==> config.mk <==
export PLATFORM = ihp-sg13g2
export DESIGN_NAME = pc_fetch_unit
export DESIGN_NICKNAME = d
export VERILOG_FILES = /design/src/rtl/cpu24_pkg.sv /design/src/rtl/pc_next_mux.sv /design/src/rtl/pc_fetch_unit.sv
export SDC_FILE = /design/constraint.sdc
export NUM_CORES = 1
export LEC_CHECK = 0
export BUFFER_PORTS_ARGS = -buffer_cell sg13g2_buf_2
export CAP_MARGIN = 5
export CORE_AREA = 22 22 176 179
export DETAILED_ROUTE_END_ITERATION = 8
export DIE_AREA = 0 0 198 201
export PLACE_DENSITY = 0.87
export SYNTH_ARGS = -nofsm -noshare
export SYNTH_HDL_FRONTEND = slang
export SYNTH_HIERARCHICAL = 1
export SYNTH_SLANG_ARGS = --single-unit
==> constraint.sdc <==
create_clock -name clk -period 1.35 [get_ports clk]
set_input_delay 0.27 -clock clk [delete_from_list [all_inputs] [get_ports clk]]
set_output_delay 0.27 -clock clk [all_outputs]
set_load 0.02 [all_outputs]
==> src/rtl/cpu24_pkg.sv <==
`default_nettype none
// ============================================================================
//  Module   : cpu24_pkg
//  Purpose  : Shared constants and types for the 24-bit CPU fetch stage.
//             ADDR_W / DATA_W  - address and instruction word widths
//             RESET_PC         - PC value loaded on reset
//             PC_INC           - sequential increment (word-addressed memory)
//             fetch_state_t    - fetch FSM state encoding
//  Revision : 1.0  initial release
// ============================================================================
package cpu24_pkg;

  localparam int ADDR_W = 24;
  localparam int DATA_W = 24;

  localparam logic [ADDR_W-1:0] RESET_PC = 24'h000000;
  localparam logic [ADDR_W-1:0] PC_INC   = 24'h000001;

  typedef enum logic [1:0] {
    FETCH  = 2'd0,
    HOLD   = 2'd1,
    BUBBLE = 2'd2
  } fetch_state_t;

endpackage
`default_nettype wire

==> src/rtl/pc_next_mux.sv <==
`default_nettype none
// ============================================================================
//  Module   : pc_next_mux
//  Purpose  : Combinational next-PC priority select:
//             jump_target > branch_target > pc + PC_INC.
//  Ports    : pc             in   current program counter
//             jump           in   jump redirect request
//             jump_target    in   jump destination
//             branch_taken   in   taken-branch redirect request
//             branch_target  in   branch destination
//             pc_inc         out  pc + PC_INC (modulo 2^ADDR_W)
//             next_pc        out  selected next PC
//  Revision : 1.0  initial release
// ============================================================================
module pc_next_mux
  import cpu24_pkg::*;
(
  input  logic [ADDR_W-1:0] pc,
  input  logic              jump,
  input  logic [ADDR_W-1:0] jump_target,
  input  logic              branch_taken,
  input  logic [ADDR_W-1:0] branch_target,
  output logic [ADDR_W-1:0] pc_inc,
  output logic [ADDR_W-1:0] next_pc
);

  logic [ADDR_W-1:0] w_seq_or_branch;

  // Unsigned add wraps naturally at 2^ADDR_W; the carry is simply dropped.
  assign pc_inc = pc + PC_INC;

  // Two cascaded 2:1 selects: the jump stage sits last so it wins.
  assign w_seq_or_branch = branch_taken ? branch_target : pc_inc;
  assign next_pc         = jump ? jump_target : w_seq_or_branch;

endmodule
`default_nettype wire

==> src/rtl/pc_fetch_unit.sv <==
`default_nettype none
// ============================================================================
//  Module   : pc_fetch_unit
//  Purpose  : Instruction fetch stage. Holds the PC, issues word fetches over
//             an imem req/ready handshake and presents one instruction at a
//             time to decode over a valid/ready handshake. Redirects (jump or
//             taken branch) squash in-flight work and insert one bubble.
//  Ports    : clk, rst              clock, synchronous active-high reset
//             jump, jump_target     unconditional redirect
//             branch_taken, branch_target  taken-branch redirect
//             imem_req, imem_addr   fetch request / address (= pc)
//             imem_ready, imem_rdata  memory accept + returned word
//             instr_valid, instr_ready  decode handshake
//             instr_out, pc_out, pc_plus_out  fetched word, its address, link
//  Revision : 1.0  initial release
// ============================================================================
module pc_fetch_unit
  import cpu24_pkg::*;
(
  input  logic              clk,
  input  logic              rst,
  input  logic              jump,
  input  logic [ADDR_W-1:0] jump_target,
  input  logic              branch_taken,
  input  logic [ADDR_W-1:0] branch_target,
  output logic              imem_req,
  output logic [ADDR_W-1:0] imem_addr,
  input  logic              imem_ready,
  input  logic [DATA_W-1:0] imem_rdata,
  output logic              instr_valid,
  input  logic              instr_ready,
  output logic [DATA_W-1:0] instr_out,
  output logic [ADDR_W-1:0] pc_out,
  output logic [ADDR_W-1:0] pc_plus_out
);

  fetch_state_t      r_state;
  fetch_state_t      w_state_next;
  logic [ADDR_W-1:0] r_pc;
  logic [ADDR_W-1:0] w_pc_next;
  logic [ADDR_W-1:0] w_pc_inc;
  logic [ADDR_W-1:0] w_mux_pc;
  logic              r_valid;
  logic              w_valid_next;
  logic [DATA_W-1:0] r_instr;
  logic [ADDR_W-1:0] r_pc_out;
  logic [ADDR_W-1:0] r_pc_plus;
  logic              w_redirect;
  logic              w_capture;

  pc_next_mux u_pc_next_mux (
    .pc            (r_pc),
    .jump          (jump),
    .jump_target   (jump_target),
    .branch_taken  (branch_taken),
    .branch_target (branch_target),
    .pc_inc        (w_pc_inc),
    .next_pc       (w_mux_pc)
  );

  assign w_redirect = jump | branch_taken;
  // A redirect in the same cycle squashes the returned word.
  assign w_capture  = (r_state == FETCH) && imem_ready && !w_redirect;

  // Next-state and next-register selection.
  always_comb begin
    w_state_next = r_state;
    w_valid_next = r_valid;
    w_pc_next    = r_pc;

    unique case (r_state)
      FETCH: begin
        if (w_capture) begin
          w_state_next = HOLD;
          w_valid_next = 1'b1;
          w_pc_next    = w_pc_inc;
        end
      end
      HOLD: begin
        if (instr_ready) begin
          w_state_next = FETCH;
          w_valid_next = 1'b0;
        end
      end
      BUBBLE: begin
        w_state_next = FETCH;
      end
      default: begin
        w_state_next = FETCH;
        w_valid_next = 1'b0;
      end
    endcase

    // Redirect beats every state transition, including a decode accept.
    if (w_redirect) begin
      w_state_next = BUBBLE;
      w_valid_next = 1'b0;
      w_pc_next    = w_mux_pc;
    end
  end

  always_ff @(posedge clk) begin
    if (rst) begin
      r_state <= FETCH;
      r_pc    <= RESET_PC;
      r_valid <= 1'b0;
    end else begin
      r_state <= w_state_next;
      r_pc    <= w_pc_next;
      r_valid <= w_valid_next;
    end
  end

  always_ff @(posedge clk) begin
    if (rst) begin
      r_instr   <= '0;
      r_pc_out  <= RESET_PC;
      r_pc_plus <= RESET_PC + PC_INC;
    end else if (w_capture) begin
      r_instr   <= imem_rdata;
      r_pc_out  <= r_pc;
      r_pc_plus <= w_pc_inc;
    end
  end

  // The request is masked while reset is held so nothing is launched into
  // memory during a reset cycle; otherwise it depends only on state.
  assign imem_req    = (r_state == FETCH) && !rst;
  assign imem_addr   = r_pc;
  assign instr_valid = r_valid;
  assign instr_out   = r_instr;
  assign pc_out      = r_pc_out;
  assign pc_plus_out = r_pc_plus;

endmodule
`default_nettype wire

Word-level counts from Yosys, hierarchy flattened:

Index checks and enable logic that the tools add are counted.

* register bits after elaboration: 99
* input bits: 78
* logic and storage cells: 41
* output and inout port bits: 98

* eq/ne operators: 6
* $add $sub $neg: 1
* bitwise logic cells: 2
* reductions and logical operators: 13
* muxes and demuxes: 12

Operators with widths (number)
* $mux 24: 5
* $add 24x1->24 const B: 1
* $mux 2: 3
* $ne 3x3->1 const B: 2
* $reduce_and 2->1: 3
* $ne 2x2->1 const B: 2
* $pmux 2 s2: 1
* $reduce_bool 2->1: 2
* $logic_and 1x1->1: 3
* $pmux 1 s3: 1
* $reduce_and 3->1: 1
* $eq 2x1->1 const B: 1
* $eq 2x2->1 const B: 1
* $logic_not 1->1: 2
* $logic_not 2->1: 1
* $mux 1: 2
* $reduce_or 2->1: 1
* $not 1->1: 1
* $or 1x1->1: 1

Logic depth before layout (Yosys ltp):

Gate-level depths: netlist of run 1.

* depth in word-level cells: 6
* gate-level depth with buffers: 8

Hierarchy:

The synthesis of run 1 kept the hierarchy.

By module, submodules not included
* pc_fetch_unit: cells each 503, seq. area each 4849.9 um^2, area an instance 9511.1 um^2, instances 1
* pc_next_mux: cells each 212, seq. area each 0.0 um^2, area an instance 2176.9 um^2, instances 1

Worst setup path after synthesis of run 1:

No wires, ideal clock.

* kind: reg-to-reg
* start: register r_pc[13], in the netlist imem_addr[13]
* end: register r_pc_plus[20], in the netlist pc_plus_out[20]
* stages on the path, launching flop included: 8
* buffers on the path: 1
* library setup time: 0.118 ns
* data arrival time: 1.244 ns
* period minus slack after synthesis: 1.362 ns
* path slack: -0.012 ns
* path through: dfrbpq_1 nand4_1 or3_1 buf_4 nor2_1 xor2_1 nor2b_1 mux2_1

* longest elaborated chain between the ends: 1

Ends and longest elaborated chain
* start: declaration: line pc_fetch_unit.sv:39 `logic [ADDR_W-1:0] r_pc;`
* start signal: assignment: line pc_fetch_unit.sv:109 `r_pc <= w_pc_next;`
* $add 24x1->24: line pc_next_mux.sv:30 `assign pc_inc = pc + PC_INC;`
* via w_pc_inc[20]: line pc_fetch_unit.sv:41 `logic [ADDR_W-1:0] w_pc_inc;`
* end signal: assignment: line pc_fetch_unit.sv:118 `r_pc_plus <= RESET_PC + PC_INC;`
* end signal: assignment: line pc_fetch_unit.sv:122 `r_pc_plus <= w_pc_inc;`
* end: declaration: line pc_fetch_unit.sv:47 `logic [ADDR_W-1:0] r_pc_plus;`

The timed path passes the listed nets, and every way through them passes these cells.
A chain may end at the register's enable or synchronous reset.

Worst setup path in the final report of run 1:

* start: register r_pc[0], in the netlist imem_addr[0]
* end: register r_pc[9], in the netlist imem_addr[9]

* longest elaborated chain between the ends: 4

Ends and longest elaborated chain
* $add 24x1->24: line pc_next_mux.sv:30
* $mux 24: line pc_next_mux.sv:33 `assign w_seq_or_branch = branch_taken ? branch_target : pc_inc;`
* $mux 24: line pc_next_mux.sv:34 `assign next_pc = jump ? jump_target : w_seq_or_branch;`
* via w_mux_pc[9]: line pc_fetch_unit.sv:42 `logic [ADDR_W-1:0] w_mux_pc;`
* $mux 24: line pc_fetch_unit.sv:95 `if (w_redirect) begin`

The timed path passes the listed nets, and every way through them passes these cells. The select of a mux whose other input is x is not followed.

==> impl_metrics.json, run 1 <==
{
  "synth.avg_cell_area_sq_um": 16.3,
  "grt_pass1_wl_microns": 42900,
  "htreeDepth": 4,
  "end_kind": "flop",
  "die-area_sq_mm": 0.0398,
  "slew_headroom_pct": 90.0,
  "p_clk_share_pct": 35.0,
  "dieWidth_microns": 198,
  "dp_cells": 1051,
  "synth_ff_type": "dfrbpq_1",
  "start_util_pct": 49.1,
  "viasPerCell": 5.67,
  "wl_per_cell_microns": 26.3,
  "routed-wl-metal4_microns": 1520,
  "hold_class": "in2reg",
  "wl_metal3_microns": 13100,
  "drcViolationCount": 0,
  "violations": "max-fanout violations",
  "wl_metal2_microns": 14100,
  "dr_total_vias": 6197,
  "setup_viol": 0,
  "synth.top_cell.area_share_pct": 41.5,
  "cellLeakagePower_nw": 635,
  "finalHoldViolCount": 0,
  "r2r_slack_ns": 0.02,
  "gp_congestion": 0.565,
  "switching_share_pct": 19.2,
  "taps": 0,
  "cts.sinks": 99,
  "worstPathArrival_ns": 1.49,
  "synth_area_leaders": "dfrbpq_1 (41%), mux2_1 (11%), nor2b_1 (11%)",
  "combPwrFrac_pct": 12.3,
  "max_freq_mhz": 750,
  "core_sq_mm": 0.0238,
  "diodes": 0,
  "clk_latency_ns": 0.30,
  "critPathTopFamily": "simple AND/OR/NAND/NOR gates",
  "cp_max_fo": 7,
  "p_sw_mw": 1.51,
  "ys_types": 35,
  "cp-start-kind": "flop",
  "cp_slowest_stage_delay_ns": 0.26,
  "internal_power_mw": 6.34,
  "rows": 41,
  "synthCells": 715,
  "antenna_found_initial": 0,
  "netlist_area_sq_mm": 0.0117,
  "io-pin-count": 176,
  "dpl.hpwl_microns": 22900,
  "tightest_slew_ns": 0.251,
  "grt_max_degree": 17,
  "post_dp_cell_area_sq_mm": 0.0143,
  "slew_violations": 0,
  "crit_type": "reg2reg",
  "synthTopCellsByCount": "nor2b_1 (143), dfrbpq_1 (99), mux2_1 (73)",
  "cp.buffers_inverters": 1,
  "drv_cap": 0,
  "seqPwrFrac_pct": 52.7,
  "drive_gt1_share_pct": 22.8,
  "drt_iter0_drc": 468,
  "yosys.cell_count.top_type": "nor2b_1",
  "grt_pass1_vias": 6291,
  "routed_wirelength_microns": 28700,
  "clock_skew_ns": 0.00665,
  "instances_no_fill": 1093,
  "critPathLaunch": "imem_addr[0]",
  "yosysTopAreaCell": "dfrbpq_1",
  "crit_chain": "and4_2 -> buf_1 -> nand3_1 -> xor2_1 -> a21oi_1 -> o21ai_1 -> nor3_2",
  "crit_required_ns": 1.51,
  "cts_tree": "built",
  "rsz0062_at_grt": "yes",
  "ir_drop_uv": 8260,
  "finalSetupTns_ns": 0,
  "ys_seq_area_share_pct": 41.5,
  "path_clk_slew_ns": 0.03,
  "die_y_microns": 201,
  "drv_fanout": 1,
  "finalCritPeriodShare_pct": 98.7,
  "critical_path.slowest_cell": "and4_2",
  "synth_warnings": 4,
  "nNetsFinal": 1158,
  "grt_usage_pct": 9.54,
  "synth-seq-cells": 99,
  "stdcell_area_sq_mm": 0.0153,
  "first_pass_iters": 5,
  "port_buffers": 175,
  "status": "complete, but fails checks",
  "total_power_mw": 7.85,
  "powerDensity_mw_per_mm2": 515,
  "hold_ws_ns": 0.190,
  "root_buffer": "buf_8",
  "cts_inserted_buffers": 17,
  "top_layer_used": "Metal5",
  "post-route-min-period_ns": 1.33,
  "areaGrowthSynthToFinish_pct": 30.5,
  "hold_path_startpoint": "instr_ready",
  "cts.path.max_buffers": 2,
  "worstReg2RegStart": "imem_addr[0]",
  "ant_nets": 0,
  "grt_overflow": 0
}
-- state kept, by name, indices dropped and copies added, names as in the netlist --
signal,flops
instr_valid,1
pc_plus_out,24
imem_addr,24
pc_out,24
r_state,2
instr_out,24
-- metal layers --
metal | up-vias | global-route usage [%]
Metal1 | 3189 | -
Metal2 | 2741 | 23.1
Metal3 | 263 | 15.7
Metal4 | 4 | 0.308
Metal5 | - | 0
-- through the flow --
stage          setup slack [ns]  utilization (%)
2_1_floorplan            0.0352                -
3_3_place_gp            0.00987             60.0
3_5_place_dp            -0.0215             60.0
4_1_cts                  0.0231             63.5
5_1_grt                 -0.0289             64.1
6_report                 0.0175             64.1
-- worst paths after layout --
path / end / depth (start not counted)
hold / removal: r_state[0] / 4
hold reg to reg: r_state[0] / 2
setup reg to reg: imem_addr[9] / 7
setup / recovery: imem_addr[9] / 7
-- layout make-up --
type                       instances  area (sq um)
inverter                          20           114
clock inverter                    13          70.8
timing repair buffer             314          2840
sequential                        99          4850
multi-input combinational        529          5890
tie                               99           719
fill                            1196          8550
clock buffer                      19           764
-- power groups by stage --
stage	Sequential, mW	Clock [mW]	Combinational [mW]
after floorplan	4.26	0	0.519
after global placement	4.17	0	0.922
after detailed placement	4.18	0	0.939
after CTS	4.14	2.79	0.948
after global routing	4.15	2.90	1.05
final	4.14	2.75	0.964
-- cell usage in the layout (no fill, tap or decap) --
master and count:
a21o_1 1, a21oi_1 37, a221oi_1 1, a22oi_1 11, and2_1 3, and3_1 3, and4_1 1, and4_2 2
buf_1 108, buf_16 17, buf_2 193, buf_4 6, buf_8 9, dfrbpq_1 97, dfrbpq_2 2, inv_1 30
inv_2 3, mux2_1 73, nand2_1 22, nand2b_1 9, nand3_1 24, nand3b_1 5, nand4_1 11, nor2_1 9
nor2_2 3, nor2b_1 142, nor2b_2 1, nor3_1 37, nor3_2 5, nor4_1 21, nor4_2 7, o21ai_1 48
or2_1 6, or3_1 23, or3_2 1, or4_1 3, tiehi 99, xnor2_1 15, xor2_1 5
-- what timing repair did --
action	4_1_cts	5_1_grt
pin swaps	0	16
hold endpoints to repair	0	0
setup endpoints to repair	1	18
hold buffers	0	0
setup buffers	0	10
gates resized for setup	2	13
-- cell families after synthesis --
logic type                count (synthesis)  share of synthesized area [%]
xor gates and xnor gates                 20                           2.48
AOI/OAI and AO/OA                        98                           7.85
and+or+nand+nor                         338                           28.2
DFF                                      99                           41.5
buffers and inverters                    86                           8.54
muxes                                    73                           11.3
other                                     1                         0.0621
-- worst register-to-register path: cells and delay by family (launching register included) --
family          cells  stage delay [ns]
buf+inv             1             0.11
xor+xnor            1             0.14
simple gates        3             0.48
compound gates      2             0.26
flops               1             0.20
Power figures use the tool's default switching activity.
==> inputs of run 2 (changes only) <==
REMOVE_ABC_BUFFERS = 1   (was unset)
==> run 2 against run 1 <==
Power is 0.25% lower. Clock power hardly changed. Flip-flop and latch count stayed put. Worst setup slack worse by 0.029 ns. Critical path depth stayed put. Sequential share of layout area is 0.26 points lower. The run ends with max-fanout violations, negative setup slack unresolved.
==> impl_metrics.json, run 2 (synthesis gave the netlist of run 1 again) <==
{
  "first_pass_iters": 5,
  "cts_tree": "built",
  "cp_max_fo": 7,
  "fillCellCount": 1206,
  "r2r_slack_ns": -0.01,
  "max_freq_mhz": 735,
  "cts.sinks": 99,
  "cp-start-kind": "flop",
  "rows": 41,
  "grt_pass1_vias": 6190,
  "grt_usage_pct": 9.59,
  "setup_viol": 1,
  "cp_slowest_stage_delay_ns": 0.28,
  "drt_iter0_drc": 526,
  "drive_gt1_share_pct": 24.2,
  "cts_inserted_buffers": 17,
  "tightest_slew_ns": 0.218,
  "io-pin-count": 176,
  "powerDensity_mw_per_mm2": 509,
  "worstReg2RegStart": "imem_addr[6]",
  "wl_metal3_microns": 12000,
  "slew_violations": 0,
  "final_common_cell": "buf_2",
  "areaGrowthSynthToFinish_pct": 31.6,
  "diodes": 0,
  "core_sq_mm": 0.0238,
  "rsz0062_at_grt": "yes",
  "routed_wirelength_microns": 29200,
  "root_buffer": "buf_8",
  "wl_metal2_microns": 15100,
  "finalCritPeriodShare_pct": 101,
  "fin_ws_ns": -0.0110,
  "grt_max_degree": 17,
  "cellLeakagePower_nw": 627,
  "worstPathArrival_ns": 1.53,
  "finalSetupTns_ns": -0.0110,
  "utilization_pct": 64.6,
  "end_kind": "flop",
  "start_util_pct": 49.1,
  "routed-wl-metal4_microns": 2150,
  "grt_pass1_wl_microns": 43400,
  "crit_chain": "and4_2 -> nand4_1 -> buf_1 -> nor4_2 -> nand3b_1 -> o21ai_1 -> nor3_1",
  "grt_overflow": 0,
  "post-route-min-period_ns": 1.36,
  "nNetsFinal": 1171,
  "die_y_microns": 201,
  "critical_path.slowest_cell": "and4_2",
  "path_clk_slew_ns": 0.03,
  "port_buffers": 175,
  "hold_path_startpoint": "instr_ready",
  "drv_cap": 0,
  "dpl.hpwl_microns": 23000,
  "multi_input_area_sq_mm": 0.00595,
  "drcViolationCount": 0,
  "ant_nets": 0,
  "gp_congestion": 0.541,
  "crit_type": "reg2reg",
  "violations": "max-fanout violations, negative setup slack",
  "dieWidth_microns": 198,
  "hold_buffers": 0,
  "htreeDepth": 4,
  "regToRegEndpoint": "imem_addr[22]",
  "hold_end": "r_state[0]",
  "taps": 0,
  "finalHoldViolCount": 0,
  "seqCellArea_sq_mm": 0.00485,
  "die-area_sq_mm": 0.0398,
  "dr_total_vias": 6391,
  "min_path_cells": 4,
  "wl_per_cell_microns": 26.5,
  "cts.path.max_buffers": 2,
  "total_power_mw": 7.83,
  "antenna_found_initial": 0,
  "worstRegToRegCells": 7,
  "hold_class": "in2reg",
  "clock_skew_ns": 0.00476,
  "status": "complete, but fails checks",
  "ir_drop_uv": 11200,
  "drv_fanout": 1,
  "crit_required_ns": 1.52,
  "viasPerCell": 5.79,
  "hold_ws_ns": 0.199,
  "clk_latency_ns": 0.30,
  "slew_headroom_pct": 91.3,
  "layout_common_cells": "buf_2 (203), nor2b_1 (141), buf_1 (108)"
}
==> run 2: stage by stage <==
step / setup WS (ns) / instance area (sq um) / std cells
floorplan: -1.50 / 11500 / 747
global placement: 0.0157 / 14300 / 1058
detailed placement: -0.0260 / 14300 / 1058
CTS: 0.00109 / 15100 / 1091
global route: -0.0747 / 15400 / 1104
finish: -0.0110 / 15400 / 1104
==> run 2: critical path: cells and delay by family, from the launching register on <==
kind	cells	cell delay, ns
and+or+nand+nor	5	0.80
DFF	1	0.21
buffers and inverters	1	0.14
AOI/OAI and AO/OA	1	0.07
==> run 2: timing repair <==
item | in CTS | in global routing
setup buffers | 3 | 13
pin swaps | 3 | 21
setup endpoints to repair | 9 | 29
resized for setup | 0 | 26
gates cloned | 0 | 0
==> run 2: power by group <==
part | internal, mW | switching [mW] | total [mW]
registers | 4.10 | 0.0462 | 4.14
logic | 0.425 | 0.546 | 0.971
clock network | 1.80 | 0.912 | 2.72
total | 6.33 | 1.50 | 7.83
==> run 2: worst max path at each step <==
stage / start / to / slack (ns) / cells after the start
4_1_cts: imem_addr[3] / pc_plus_out[14] / 0.001 / 7
3_3_place_gp: jump / imem_addr[3] / 0.02 / 9
5_1_grt: imem_addr[0] / imem_addr[13] / -0.07 / 8
3_5_place_dp: imem_addr[3] / imem_addr[15] / -0.03 / 8
2_1_floorplan: jump / imem_addr[0] / -1.50 / 3
6_report: imem_addr[6] / imem_addr[22] / -0.01 / 7
==> run 2: layer usage <==
metal | part of all wire, % | track usage, % | vias up
Metal3 | 41 | 14.2 | 340
Metal4 | 7.4 | 0.468 | 6
Metal5 | 0.044 | 0 | -
Metal1 | - | - | 3228
Metal2 | 52 | 25.2 | 2817
==> run 2: cell type report <==
class	count	share of cell area, %
multi-input cells	529	38.7
tie cells	99	4.67
clock buffers	17	4.87
clock inverters	13	0.460
repair buffers	327	19.0
inverters	20	0.743
flip-flops and latches	99	31.6
